**config.mk**
```make
export PLATFORM = ihp-sg13g2
export DESIGN_NAME = multi_gate_lot_flat
export DESIGN_NICKNAME = d
export VERILOG_FILES = /design/src/rtl/lot_pkg.sv /design/src/rtl/multi_gate_lot_if.sv /design/src/rtl/lot_gate_fsm.sv /design/src/rtl/multi_gate_lot.sv /design/src/flat_wrapper.sv
export SDC_FILE = /design/constraint.sdc
export NUM_CORES = 1
export LEC_CHECK = 0
export BUFFER_PORTS_ARGS = -buffer_cell sg13g2_buf_2
export CAP_MARGIN = 25
export CORE_ASPECT_RATIO = 0.75
export CORE_MARGIN = 20
export CORE_UTILIZATION = 50
export CTS_CLUSTER_DIAMETER = 40
export DETAILED_ROUTE_END_ITERATION = 6
export GPL_ROUTABILITY_DRIVEN = 0
export PLACE_DENSITY = 0.74
export SYNTH_ARGS = -nofsm -noshare
export SYNTH_HDL_FRONTEND = slang
export SYNTH_SLANG_ARGS = --single-unit
```
**constraint.sdc**
```tcl
create_clock -name clk -period 1.1 [get_ports clk]
set_input_delay 0.055 -clock clk [delete_from_list [all_inputs] [get_ports clk]]
set_output_delay 0.055 -clock clk [all_outputs]
set_load 0.02 [all_outputs]
```
**src/rtl/lot_pkg.sv**
```systemverilog
// Shared types and helpers for the multi-gate parking-lot controller.
//   gate_state_t : per-gate passage recogniser states
//   to_bcd()     : binary occupancy -> {hundreds, tens, ones}
//   MAX_GATES / MAX_CAPACITY : upper limits for the lot parameters
package lot_pkg;

  localparam int MAX_GATES    = 8;
  localparam int MAX_CAPACITY = 999;

  // Widths sized for the largest legal lot.
  localparam int EVW   = $clog2(MAX_GATES + 1);
  localparam int BCD_W = $clog2(MAX_CAPACITY + 1);

  typedef enum logic [2:0] {
    IDLE,
    EN_A,
    EN_AB,
    EN_B,
    EX_B,
    EX_BA,
    EX_A
  } gate_state_t;

  // Shift-add-3 conversion; returns {hundreds, tens, ones}.
  function automatic logic [11:0] to_bcd(input logic [BCD_W-1:0] bin);
    logic [11:0] bcd;
    bcd = '0;
    for (int i = BCD_W - 1; i >= 0; i--) begin
      if (bcd[3:0] > 4'd4)  bcd[3:0]  = bcd[3:0]  + 4'd3;
      if (bcd[7:4] > 4'd4)  bcd[7:4]  = bcd[7:4]  + 4'd3;
      if (bcd[11:8] > 4'd4) bcd[11:8] = bcd[11:8] + 4'd3;
      bcd = {bcd[10:0], bin[i]};
    end
    return bcd;
  endfunction

endpackage

```
**src/rtl/multi_gate_lot_if.sv**
```systemverilog
// Sensor / display bundle of the parking-lot controller.
//   a_raw, b_raw     : raw outer / inner beams per gate (1 = blocked)
//   count            : occupancy
//   ones/tens/hundreds : BCD of count
//   full, clear      : count == CAPACITY / count == 0
//   inc_evt, dec_evt : one-cycle pulses per completed entry / exit per gate
//   err_over, err_under : sticky drop flags
// master = sensor side (drives beams), slave = controller.
interface multi_gate_lot_if #(
  parameter int N_GATES  = 2,
  parameter int CAPACITY = 25
);
  localparam int CW = $clog2(CAPACITY + 1);

  logic [N_GATES-1:0] a_raw;
  logic [N_GATES-1:0] b_raw;
  logic [CW-1:0]      count;
  logic [3:0]         ones;
  logic [3:0]         tens;
  logic [3:0]         hundreds;
  logic               full;
  logic               clear;
  logic [N_GATES-1:0] inc_evt;
  logic [N_GATES-1:0] dec_evt;
  logic               err_over;
  logic               err_under;

  modport master (
    output a_raw, b_raw,
    input  count, ones, tens, hundreds, full, clear,
    input  inc_evt, dec_evt, err_over, err_under
  );

  modport slave (
    input  a_raw, b_raw,
    output count, ones, tens, hundreds, full, clear,
    output inc_evt, dec_evt, err_over, err_under
  );
endinterface

```
**src/rtl/lot_gate_fsm.sv**
```systemverilog
// One gate: two-flop synchroniser on each beam plus the passage recogniser.
//   clk, reset : system clock, synchronous active-high reset
//   a_raw      : outer beam (asynchronous)
//   b_raw      : inner beam (asynchronous)
//   inc_evt    : registered one-cycle pulse on a completed entry
//   dec_evt    : registered one-cycle pulse on a completed exit
module lot_gate_fsm
  import lot_pkg::*;
(
  input  logic clk,
  input  logic reset,
  input  logic a_raw,
  input  logic b_raw,
  output logic inc_evt,
  output logic dec_evt
);

  // Bit 0 is the first stage, bit 1 the stage the FSM consumes.
  logic [1:0] a_sync_reg;
  logic [1:0] b_sync_reg;
  logic [1:0] ab;

  gate_state_t state_reg;
  logic        inc_evt_reg;
  logic        dec_evt_reg;

  always_ff @(posedge clk) begin
    if (reset) begin
      a_sync_reg <= '0;
      b_sync_reg <= '0;
    end else begin
      a_sync_reg <= {a_sync_reg[0], a_raw};
      b_sync_reg <= {b_sync_reg[0], b_raw};
    end
  end

  assign ab = {a_sync_reg[1], b_sync_reg[1]};

  // Entry path a -> ab -> b -> clear, exit path is the mirror image.
  // Anything out of order falls back to IDLE without an event.
  always_ff @(posedge clk) begin
    if (reset) begin
      state_reg   <= IDLE;
      inc_evt_reg <= 1'b0;
      dec_evt_reg <= 1'b0;
    end else begin
      inc_evt_reg <= 1'b0;
      dec_evt_reg <= 1'b0;
      case (state_reg)
        IDLE: begin
          // 11 from IDLE has no known direction and is ignored.
          case (ab)
            2'b10:   state_reg <= EN_A;
            2'b01:   state_reg <= EX_B;
            default: state_reg <= IDLE;
          endcase
        end
        EN_A: begin
          case (ab)
            2'b11:   state_reg <= EN_AB;
            2'b10:   state_reg <= EN_A;
            default: state_reg <= IDLE;   // backed out or no overlap
          endcase
        end
        EN_AB: begin
          case (ab)
            2'b01:   state_reg <= EN_B;
            2'b10:   state_reg <= EN_A;
            2'b00:   state_reg <= IDLE;
            default: state_reg <= EN_AB;
          endcase
        end
        EN_B: begin
          case (ab)
            2'b00: begin
              state_reg   <= IDLE;
              inc_evt_reg <= 1'b1;
            end
            2'b11:   state_reg <= EN_AB;
            2'b01:   state_reg <= EN_B;
            default: state_reg <= IDLE;
          endcase
        end
        EX_B: begin
          case (ab)
            2'b11:   state_reg <= EX_BA;
            2'b01:   state_reg <= EX_B;
            default: state_reg <= IDLE;
          endcase
        end
        EX_BA: begin
          case (ab)
            2'b10:   state_reg <= EX_A;
            2'b01:   state_reg <= EX_B;
            2'b00:   state_reg <= IDLE;
            default: state_reg <= EX_BA;
          endcase
        end
        EX_A: begin
          case (ab)
            2'b00: begin
              state_reg   <= IDLE;
              dec_evt_reg <= 1'b1;
            end
            2'b11:   state_reg <= EX_BA;
            2'b10:   state_reg <= EX_A;
            default: state_reg <= IDLE;
          endcase
        end
        default: state_reg <= IDLE;
      endcase
    end
  end

  assign inc_evt = inc_evt_reg;
  assign dec_evt = dec_evt_reg;

endmodule

```
**src/rtl/multi_gate_lot.sv**
```systemverilog
// Parking-lot occupancy controller for N_GATES two-beam gates.
//   clk, reset : system clock, synchronous active-high reset
//   bus        : slave side of multi_gate_lot_if (beams in; count, BCD,
//                full/clear, per-gate event pulses, sticky errors out)
// Events from all gates in one cycle are merged into a single signed
// update so simultaneous entries and exits cancel before saturation.
module multi_gate_lot
  import lot_pkg::*;
#(
  parameter int N_GATES  = 2,
  parameter int CAPACITY = 25
) (
  input  logic                clk,
  input  logic                reset,
  multi_gate_lot_if.slave     bus
);

  localparam int CW = $clog2(CAPACITY + 1);
  localparam int SW = CW + 4;
  localparam logic signed [SW-1:0] CAP_S = SW'(CAPACITY);

  logic [N_GATES-1:0] inc_evt;
  logic [N_GATES-1:0] dec_evt;
  logic [EVW-1:0]     n_inc;
  logic [EVW-1:0]     n_dec;
  logic signed [SW-1:0] next_s;

  logic [CW-1:0] count_reg;
  logic          err_over_reg;
  logic          err_under_reg;
  logic [11:0]   bcd;

  genvar gi;
  generate
    for (gi = 0; gi < N_GATES; gi++) begin : g_gate
      lot_gate_fsm u_fsm (
        .clk     (clk),
        .reset   (reset),
        .a_raw   (bus.a_raw[gi]),
        .b_raw   (bus.b_raw[gi]),
        .inc_evt (inc_evt[gi]),
        .dec_evt (dec_evt[gi])
      );
    end
  endgenerate

  always_comb begin
    n_inc = '0;
    n_dec = '0;
    for (int i = 0; i < N_GATES; i++) begin
      n_inc = n_inc + EVW'(inc_evt[i]);
      n_dec = n_dec + EVW'(dec_evt[i]);
    end
  end

  assign next_s = signed'(SW'(count_reg)) + signed'(SW'(n_inc))
                - signed'(SW'(n_dec));

  always_ff @(posedge clk) begin
    if (reset) begin
      count_reg     <= '0;
      err_over_reg  <= 1'b0;
      err_under_reg <= 1'b0;
    end else if (next_s > CAP_S) begin
      count_reg    <= CW'(CAPACITY);
      err_over_reg <= 1'b1;
    end else if (next_s < 0) begin
      count_reg     <= '0;
      err_under_reg <= 1'b1;
    end else begin
      count_reg <= next_s[CW-1:0];
    end
  end

  assign bcd = to_bcd(BCD_W'(count_reg));

  assign bus.count     = count_reg;
  assign bus.ones      = bcd[3:0];
  assign bus.tens      = bcd[7:4];
  assign bus.hundreds  = bcd[11:8];
  assign bus.full      = (count_reg == CW'(CAPACITY));
  assign bus.clear     = (count_reg == '0);
  assign bus.inc_evt   = inc_evt;
  assign bus.dec_evt   = dec_evt;
  assign bus.err_over  = err_over_reg;
  assign bus.err_under = err_under_reg;

endmodule

```
**src/flat_wrapper.sv**
```systemverilog
// flat-port wrapper written by rule: the top's interface ports become plain ports
module multi_gate_lot_flat import lot_pkg::*;
#(
  parameter int N_GATES  = 2,
  parameter int CAPACITY = 25
)
  (clk, reset, bus_a_raw, bus_b_raw, bus_count, bus_ones, bus_tens, bus_hundreds, bus_full, bus_clear, bus_inc_evt, bus_dec_evt, bus_err_over, bus_err_under);
  multi_gate_lot_if #(.N_GATES(N_GATES), .CAPACITY(CAPACITY)) bus_i ();
  input  logic clk;
  input  logic reset;
  input wire logic [$bits(bus_i.a_raw)-1:0] bus_a_raw;
  input wire logic [$bits(bus_i.b_raw)-1:0] bus_b_raw;
  output wire logic [$bits(bus_i.count)-1:0] bus_count;
  output wire logic [$bits(bus_i.ones)-1:0] bus_ones;
  output wire logic [$bits(bus_i.tens)-1:0] bus_tens;
  output wire logic [$bits(bus_i.hundreds)-1:0] bus_hundreds;
  output wire logic [$bits(bus_i.full)-1:0] bus_full;
  output wire logic [$bits(bus_i.clear)-1:0] bus_clear;
  output wire logic [$bits(bus_i.inc_evt)-1:0] bus_inc_evt;
  output wire logic [$bits(bus_i.dec_evt)-1:0] bus_dec_evt;
  output wire logic [$bits(bus_i.err_over)-1:0] bus_err_over;
  output wire logic [$bits(bus_i.err_under)-1:0] bus_err_under;
  assign bus_i.a_raw = bus_a_raw;
  assign bus_i.b_raw = bus_b_raw;
  assign bus_count = bus_i.count;
  assign bus_ones = bus_i.ones;
  assign bus_tens = bus_i.tens;
  assign bus_hundreds = bus_i.hundreds;
  assign bus_full = bus_i.full;
  assign bus_clear = bus_i.clear;
  assign bus_inc_evt = bus_i.inc_evt;
  assign bus_dec_evt = bus_i.dec_evt;
  assign bus_err_over = bus_i.err_over;
  assign bus_err_under = bus_i.err_under;
  multi_gate_lot #(.N_GATES(N_GATES), .CAPACITY(CAPACITY)) u_core (.clk(clk), .reset(reset), .bus(bus_i));
endmodule
```
==> impl_metrics.json, run 1 <==
{
  "layout_min_cycle_time_ps": 1210,
  "drive_above_1_share": 0.186,
  "htree_levels": 2,
  "hold_path_class": "in -> reg",
  "synth_cell_types": 29,
  "synth_top_area_frac": 0.459,
  "finalSetupViolCount": 7,
  "r2r_cells": 7,
  "pwr-share-seq": 0.738,
  "final_cell_area_sq_mm": 0.00345,
  "fp.dieW_microns": 124,
  "cts.path.max_buffers": 2,
  "grt_pass1_wl_microns": 8370,
  "worstSetupPathType": "reg -> reg",
  "whs_ps": 10.3,
  "nets": 274,
  "p_comb_frac": 0.037,
  "worstPathRequired_ps": 1180,
  "synth-seq-area-share": 0.459,
  "fin_ws_ps": -108,
  "drc": 0,
  "post_drt_wl_per_cell_microns": 19.1,
  "tightest_slew_ps": 197,
  "drv_fanout": 0,
  "syn_avg_cell_area_sq_um": 14.7,
  "clock.fmax_ghz": 0.828,
  "yosys_register_bits": 25,
  "slew_headroom": 0.921,
  "power_leakage_uw": 0.119,
  "nFillCells": 254,
  "cap_violations": 0,
  "synth_common_cells": "dfrbpq_1 (25), nor2_1 (18), buf_1 (14), nor2b_1 (14)",
  "status": "finished, violations left",
  "grt.total_usage": 0.0574,
  "critPathLaunchType": "flip-flop",
  "powerDensity_mw_per_mm2": 492,
  "ir_drop_mv": 7.12,
  "wirelength_microns": 5140,
  "p_switching_uw": 249,
  "rows": 16,
  "drtIter0Drc": 80,
  "coreArea_sq_mm": 0.00508,
  "place_inst": 250,
  "io_buffers": 24,
  "root_buffer": "buf_4",
  "clockPowerShare": 0.225,
  "cp-startpoint": "u_core.g_gate[1].u_fsm.dec_evt",
  "grt_start_max_net_pins": 9,
  "netlist_top_cells_area": "dfrbpq_1 (46%), nor2_1 (4.9%), nor2b_1 (4.8%), a21oi_1 (4.4%), xnor2_1 (4.4%)",
  "swShare": 0.147,
  "yosys_warnings": 1,
  "ios": 31,
  "gr-total-overflow": 0,
  "r2r-end": "u_core.bus.count[4]",
  "cp-end-kind": "flip-flop",
  "final_util": 0.678,
  "taps": 0,
  "drv_slew": 0,
  "final_cell_count_no_fill": 269,
  "start_util": 0.525,
  "rsz0062_at_grt": "true",
  "r2r_setup_slack_ps": -110,
  "cp-endpoint": "u_core.bus.count[4]",
  "clock_latency_ps": 200,
  "hold_viol": 0,
  "fp.dieH_microns": 103,
  "cts_buffers": 5,
  "postRouteAntennaNets": 0,
  "cts_tree": "built",
  "first_global_vias": 1380,
  "layout_worst_path_cycle_share": 1.10,
  "largest_reg_flops": 6,
  "arrival_ps": 1290,
  "syn_area_sq_mm": 0.00267,
  "drt_first_pass_iters": 4,
  "fin_skew_ps": 4.23,
  "yosysTopAreaCell": "dfrbpq_1",
  "antenna_found_initial": 0,
  "worstPathMaxFanout": 7,
  "syn_inst": 182,
  "synthToLayoutAreaGrowth_pct": 29.1,
  "violations": "negative setup slack",
  "placed_area_sq_mm": 0.00321,
  "internal-power_uw": 1450,
  "yosysMostFrequentCell": "dfrbpq_1",
  "die-area_sq_mm": 0.0128,
  "clock-sinks": 25,
  "via_per_inst": 5.37,
  "num_vias": 1445,
  "dp_hpwl_microns": 4030,
  "diodes": 0,
  "r2r_start": "u_core.g_gate[1].u_fsm.dec_evt",
  "clk_pin_slew_worst_paths_ps": 50,
  "synth_ff_type": "dfrbpq_1"
}
[per-stage QoR]
stage | total power, uW | TNS (ps) | setup slack (ps)
final | 1700 | -434 | -108
after global routing | 1750 | -1170 | -209
after CTS | 1700 | -411 | -88.8
after detailed placement | 1320 | -492 | -125
after global placement | 1320 | -255 | -106
after floorplan | 1310 | -20.6 | -20.6
[logic make-up after synthesis]
kind of cell	count (synthesis)	synth area share
other	2	0.00544
AOI/OAI and AO/OA	39	0.149
buffers and inverters	27	0.0646
DFF	25	0.459
muxes	1	0.00680
and+or+nand+nor	78	0.260
xor gates and xnor gates	10	0.0544
[area by class of cell]
| class | count | area, sq um | share of cell area |
|---|---|---|---|
| clock inverters | 3 | 16.3 | 0.00474 |
| flip-flops and latches | 25 | 1230 | 0.358 |
| repair buffers | 64 | 550 | 0.160 |
| inverters | 13 | 70.8 | 0.0205 |
| tie cells | 31 | 225 | 0.0653 |
| clock buffers | 5 | 72.6 | 0.0211 |
| multi-input cells | 128 | 1280 | 0.371 |
[critical path: stages, from the launching register on]
cell and delay, ps:
dfrbpq_2 230, buf_2 110, nand2_2 70, mux2_1 120, a221oi_1 210, or2_1 160
nand3_1 90, a21oi_1 90
[power groups by stage]
stage	clock network [uW]	logic [uW]	registers, uW
after floorplan	0	46.5	1270
after global placement	0	51.7	1270
after detailed placement	0	53.5	1270
after CTS	392	53.9	1250
after global routing	425	70.8	1250
final	381	62.4	1250
[how the worst min path moves through the flow]
stage,from,endpoint,slack (ps),cells past startpoint
finish,bus_a_raw[0],u_core.g_gate[0].u_fsm.a_sync_reg[0],10,2
global route,bus_a_raw[0],u_core.g_gate[0].u_fsm.a_sync_reg[0],4,2
CTS,bus_a_raw[1],u_core.g_gate[1].u_fsm.a_sync_reg[0],0.6,2
detailed placement,bus_a_raw[1],u_core.g_gate[1].u_fsm.a_sync_reg[0],210,2
global placement,bus_a_raw[0],u_core.g_gate[0].u_fsm.a_sync_reg[0],210,2
floorplan,bus_a_raw[0],u_core.g_gate[0].u_fsm.a_sync_reg[0],150,1
[cell usage in the layout (no fill, tap or decap), drive strengths merged, types with 2 or more instances in the layout]
cell type    count
nor3             6
or4              2
nor2            19
nor2b           14
nor4             4
or2              4
nand2b           4
tiehi           25
a21oi           13
tielo            6
buf             66
dlygate4sd3      3
dfrbpq          25
xor2             2
inv             16
o21ai           12
and2             4
nand2           12
a221oi           3
a22oi            6
a21o             5
nand3            4
xnor2            8
nand3b           2
and3             2
[layer usage]
metal | GRT usage | wire (microns) | vias to the layer above
Metal1 | - | - | 765
Metal2 | 0.161 | 2780 | 634
Metal3 | 0.0797 | 2200 | 46
Metal4 | 0 | 153 | 0
Metal5 | 0 | 0 | -
[repair_timing]
item | in CTS | in global routing
endpoints found under the setup margin | 8 | 9
pin swaps | 5 | 6
hold buffers | 0 | 3
gates resized for setup | 7 | 6
setup buffers | 5 | 3
hold endpoints to repair | 0 | 3
No activity file was read; power rests on OpenSTA's default activity.
==> run 2: changes to the inputs <==
MAX_ROUTING_LAYER = Metal4   (was default)
==> run 2 against run 1 <==
  * The flow still finishes with violations (negative setup slack)
  * First-iteration DRC count unchanged
  * Setup slack lost 4.0 ps
  * Highest routed layer unchanged
  * Global-route usage rose by 2.3 points
  * Clock skew is 1.5 ps higher
  * Maximum frequency shrank 0.33%
  * Critical path depth did not move
==> impl_metrics.json, run 2 (synthesized netlist as in run 1, its figures left out) <==
{
  "status": "finished, violations left",
  "violations": "negative setup slack",
  "taps": 0,
  "clk_pin_slew_worst_paths_ps": 50,
  "r2r_setup_slack_ps": -110,
  "gr-total-overflow": 0,
  "cts_tree": "built",
  "worstPathRequired_ps": 1180,
  "layout_min_cycle_time_ps": 1210,
  "worstSetupPathType": "reg -> reg",
  "slew_headroom": 0.920,
  "rows": 16,
  "powerDensity_mw_per_mm2": 493,
  "critPathLaunchType": "flip-flop",
  "via_per_inst": 5.41,
  "clock_latency_ps": 200,
  "grt.total_usage": 0.0802,
  "fin_skew_ps": 5.71,
  "fp.dieH_microns": 103,
  "post_drt_wl_per_cell_microns": 19.2,
  "r2r_cells": 7,
  "hold_viol": 0,
  "drv_fanout": 0,
  "r2r-end": "u_core.bus.count[4]",
  "drv_slew": 0,
  "first_global_vias": 1393,
  "diodes": 0,
  "fp.dieW_microns": 124,
  "drt_first_pass_iters": 4,
  "io_buffers": 24,
  "drc": 0,
  "synthToLayoutAreaGrowth_pct": 29.1,
  "final_cell_mix": "buf_2 (32), buf_1 (29), tiehi (25)",
  "largest_reg_flops": 6,
  "clock-sinks": 25,
  "die-area_sq_mm": 0.0128,
  "hold_depth": 2,
  "antenna_found_initial": 0,
  "drive_above_1_share": 0.186,
  "grt_pass1_wl_microns": 8370,
  "layout_worst_path_cycle_share": 1.10,
  "r2r_start": "u_core.g_gate[1].u_fsm.dec_evt",
  "power_leakage_uw": 0.119,
  "cp-end-kind": "flip-flop",
  "rsz0062_at_grt": "true",
  "finalSetupViolCount": 7,
  "final_util": 0.678,
  "fin_ws_ps": -112,
  "htree_levels": 2,
  "cap_violations": 0,
  "mostFrequentLayoutCell": "buf_2",
  "tightest_slew_ps": 200,
  "dp_hpwl_microns": 4030,
  "hold_path_end": "u_core.g_gate[0].u_fsm.a_sync_reg[0]",
  "grt_start_max_net_pins": 9,
  "start_util": 0.525,
  "clock.fmax_ghz": 0.825,
  "hp-start": "bus_a_raw[0]",
  "drtIter0Drc": 80,
  "coreArea_sq_mm": 0.00508,
  "num_vias": 1454,
  "tns_ps": -424,
  "cts_buffers": 5,
  "ir_drop_mv": 7.12,
  "arrival_ps": 1290,
  "nFillCells": 254,
  "root_buffer": "buf_4",
  "nets": 274,
  "worstPathMaxFanout": 7,
  "postRouteAntennaNets": 0,
  "hold_path_class": "in -> reg",
  "ios": 31,
  "cts.path.max_buffers": 2,
  "wirelength_microns": 5150
}
run 2: metrics by stage:
step	hold slack, ps	setup WS (ps)	power [uW]	cell area [sq um]	instances
after CTS	0.620	-88.8	1700	3360	263
after floorplan	145	-20.6	1310	2880	211
after global placement	209	-106	1320	3210	250
after global routing	3.83	-209	1750	3450	269
final	10.0	-112	1700	3450	269
after detailed placement	211	-125	1320	3210	250
run 2: critical path: stages (launching register included):
cell and delay [ps]:
dfrbpq_2 230, buf_2 110, nand2_2 70, mux2_1 120
a221oi_1 220, or2_1 160, nand3_1 90, a21oi_1 90
run 2: timing repair:
| action | CTS | global route |
|---|---|---|
| endpoints found under the hold margin | 0 | 3 |
| setup endpoints to repair | 8 | 9 |
| resized for setup | 7 | 6 |
| setup buffers | 5 | 3 |
| pin swaps | 5 | 6 |
| hold buffers | 0 | 3 |
run 2: area by class of cell:
type,instances,area (sq um),area share
Timing Repair Buffer,64,550,0.160
Sequential cell,25,1230,0.358
Clock buffer,5,72.6,0.0211
Clock inverter,3,16.3,0.00474
Multi-Input combinational cell,128,1280,0.371
Inverter,13,70.8,0.0205
Tie cell,31,225,0.0653
run 2: per-layer routing:
metal	routed length, microns	up-vias	track usage	part of all wire
Metal4	162	0	0	0.031
Metal3	2190	46	0.0797	0.43
Metal1	-	766	-	-
Metal5	0	-	-	0
Metal2	2800	642	0.161	0.54
run 2: how the worst max path moves through the flow:
stage,slack [ps],from,to
floorplan,-20,u_core.g_gate[1].u_fsm.dec_evt,u_core.bus.count[3]
global placement,-110,u_core.g_gate[1].u_fsm.dec_evt,u_core.bus.count[3]
detailed placement,-130,u_core.g_gate[1].u_fsm.dec_evt,u_core.bus.count[3]
CTS,-90,u_core.g_gate[1].u_fsm.dec_evt,u_core.bus.count[3]
global route,-210,u_core.g_gate[1].u_fsm.dec_evt,u_core.bus.count[4]
finish,-110,u_core.g_gate[1].u_fsm.dec_evt,u_core.bus.count[4]
run 2: where the power goes:
part | internal, uW | total [uW] | switching, uW
registers | 1240 | 1250 | 8.57
logic | 26.3 | 62.4 | 36.1
clock network | 176 | 383 | 207
==> run 3: changes to the inputs <==
BUFFER_PORTS_ARGS = default   (was -buffer_cell sg13g2_buf_2)
CORE_ASPECT_RATIO = default   (was 0.75)
CORE_UTILIZATION = 54   (was 50)
DONT_BUFFER_PORTS = 1   (was default)
PLACE_DENSITY = 0.72   (was 0.74)
==> run 3 against run 2 <==
  * The run still ends with negative setup slack unresolved
  * Clock power is 4% lower
  * Setup slack better by 1.1 ps
  * Core utilization is 7.3 points higher
  * Flip-flop and latch count stayed put
  * Highest routed layer unchanged
==> impl_metrics.json, run 3 (synthesized netlist as in run 1, its figures left out) <==
{
  "status": "finished, violations left",
  "violations": "negative setup slack",
  "ir_drop_mv": 5.92,
  "tightest_slew_ps": 252,
  "hold_path_end": "u_core.g_gate[1].u_fsm.inc_evt",
  "rsz0062_at_grt": "true",
  "grt.total_usage": 0.0814,
  "critPathLaunchType": "flip-flop",
  "root_buffer": "buf_4",
  "cts.path.max_buffers": 2,
  "power_leakage_uw": 0.0876,
  "layout_min_cycle_time_ps": 1210,
  "worst-path-buf-inv": 0,
  "crit_top_cell": "a22oi_1",
  "start_util": 0.593,
  "rows": 17,
  "worstPathRequired_ps": 1180,
  "clock_latency_ps": 190,
  "nFillCells": 211,
  "final_cell_mix": "buf_1 (35), tiehi (25), dfrbpq_1 (20)",
  "p_switching_uw": 237,
  "hp-start": "reset",
  "hold_viol": 0,
  "place_inst": 232,
  "clock-sinks": 25,
  "swShare": 0.141,
  "layout_worst_path_cycle_share": 1.10,
  "fin_skew_ps": 5.02,
  "grt_start_max_net_pins": 18,
  "diodes": 0,
  "mostFrequentLayoutCell": "buf_1",
  "slew_headroom": 0.900,
  "hold_depth": 2,
  "finalSetupViolCount": 6,
  "fp.dieH_microns": 110,
  "cap_violations": 0,
  "powerDensity_mw_per_mm2": 499,
  "cts_buffers": 5,
  "arrival_ps": 1290,
  "nets": 260,
  "whs_ps": 5.40,
  "drtIter0Drc": 100,
  "largest_reg_flops": 6,
  "via_per_inst": 5.65,
  "crit_path_max_incr_delay_ps": 220,
  "drc": 0,
  "num_vias": 1440,
  "drive_above_1_share": 0.106,
  "cp-end-kind": "flip-flop",
  "p_comb_frac": 0.039,
  "fin_ws_ps": -111,
  "internal-power_uw": 1450,
  "hold_path_class": "in -> reg",
  "slowest_stage": "dfrbpq_2",
  "synthToLayoutAreaGrowth_pct": 26.7,
  "ios": 31,
  "final_cell_count_no_fill": 255,
  "tns_ps": -555,
  "post_drt_wl_per_cell_microns": 20.4,
  "worstSetupPathType": "reg -> reg",
  "fp.dieW_microns": 110,
  "drv_slew": 0,
  "cts_tree": "built",
  "totalPowerFinal_uw": 1690,
  "postRouteAntennaNets": 0,
  "coreArea_sq_mm": 0.00450,
  "grt_pass1_wl_microns": 8170,
  "critPathTopFamily": "compound AO/OA/AOI/OAI gates",
  "die-area_sq_mm": 0.0122,
  "r2r_start": "u_core.g_gate[1].u_fsm.dec_evt",
  "clock.fmax_ghz": 0.826,
  "htree_levels": 2,
  "dp_hpwl_microns": 3730,
  "io_buffers": 0,
  "r2r_setup_slack_ps": -110,
  "antenna_found_initial": 0,
  "gr-total-overflow": 0,
  "taps": 0,
  "pwr-share-seq": 0.742,
  "clk_pin_slew_worst_paths_ps": 50,
  "path_cells": "or2_2 -> a22oi_1 -> a22oi_1 -> a221oi_1 -> or4_1 -> and3_1",
  "clockPowerShare": 0.218,
  "r2r_cells": 6,
  "drt_first_pass_iters": 4,
  "drv_fanout": 0,
  "first_global_vias": 1357,
  "worstPathMaxFanout": 6,
  "wirelength_microns": 5200,
  "r2r-end": "u_core.bus.count[3]"
}
[run 3: worst max-delay path by stage]
stage                                              start                  end  slack (ps)  cells after the start
after floorplan           u_core.g_gate[1].u_fsm.dec_evt  u_core.bus.count[3]         -20                      6
after global placement    u_core.g_gate[1].u_fsm.dec_evt  u_core.bus.count[3]         -60                      7
after detailed placement  u_core.g_gate[1].u_fsm.dec_evt  u_core.bus.count[3]         -80                      7
after CTS                 u_core.g_gate[1].u_fsm.dec_evt  u_core.bus.count[3]         -80                      7
after global routing      u_core.g_gate[1].u_fsm.dec_evt  u_core.bus.count[4]        -170                      8
final                     u_core.g_gate[1].u_fsm.dec_evt  u_core.bus.count[3]        -110                      6
[run 3: per-stage QoR]
stage / setup slack, ps / cell area, sq um / utilization
2_1_floorplan: -20.6 / 2880 / -
3_5_place_dp: -75.3 / 3040 / 0.674
6_report: -111 / 3380 / 0.751
5_1_grt: -172 / 3380 / 0.751
4_1_cts: -76.4 / 3250 / 0.722
3_3_place_gp: -63.8 / 3040 / 0.674
[run 3: cell type report]
| cell class | instances | area, sq um | area share |
|---|---|---|---|
| Multi-Input combinational cell | 128 | 1290 | 0.381 |
| Sequential cell | 25 | 1230 | 0.365 |
| Timing Repair Buffer | 50 | 475 | 0.141 |
| Tie cell | 31 | 225 | 0.0665 |
| Clock buffer | 5 | 72.6 | 0.0215 |
| Inverter | 13 | 70.8 | 0.0209 |
| Clock inverter | 3 | 16.3 | 0.00483 |
[run 3: power groups by stage]
stage	Combinational (uW)	Sequential, uW	Clock [uW]
after detailed placement	40.1	1270	0
after global routing	74.6	1250	416
final	66.2	1250	368
after floorplan	46.5	1270	0
after CTS	58.3	1250	382
after global placement	38.8	1270	0
[run 3: what timing repair did]
action                     in CTS  in global routing
setup buffers                   3                  3
gates cloned                    0                  0
hold buffers                    6                  1
pin swaps                       3                  9
hold endpoints to repair       17                  1
setup endpoints to repair       8                 10
resized for setup               2                 15
[run 3: routing by layer]
layer   track usage  routed length, microns  vias to the layer above
Metal1            -                       -                      743
Metal2        0.163                    2950                      652
Metal3       0.0809                    2100                       45
Metal4            0                     148                        0
Metal5            -                       0                        -
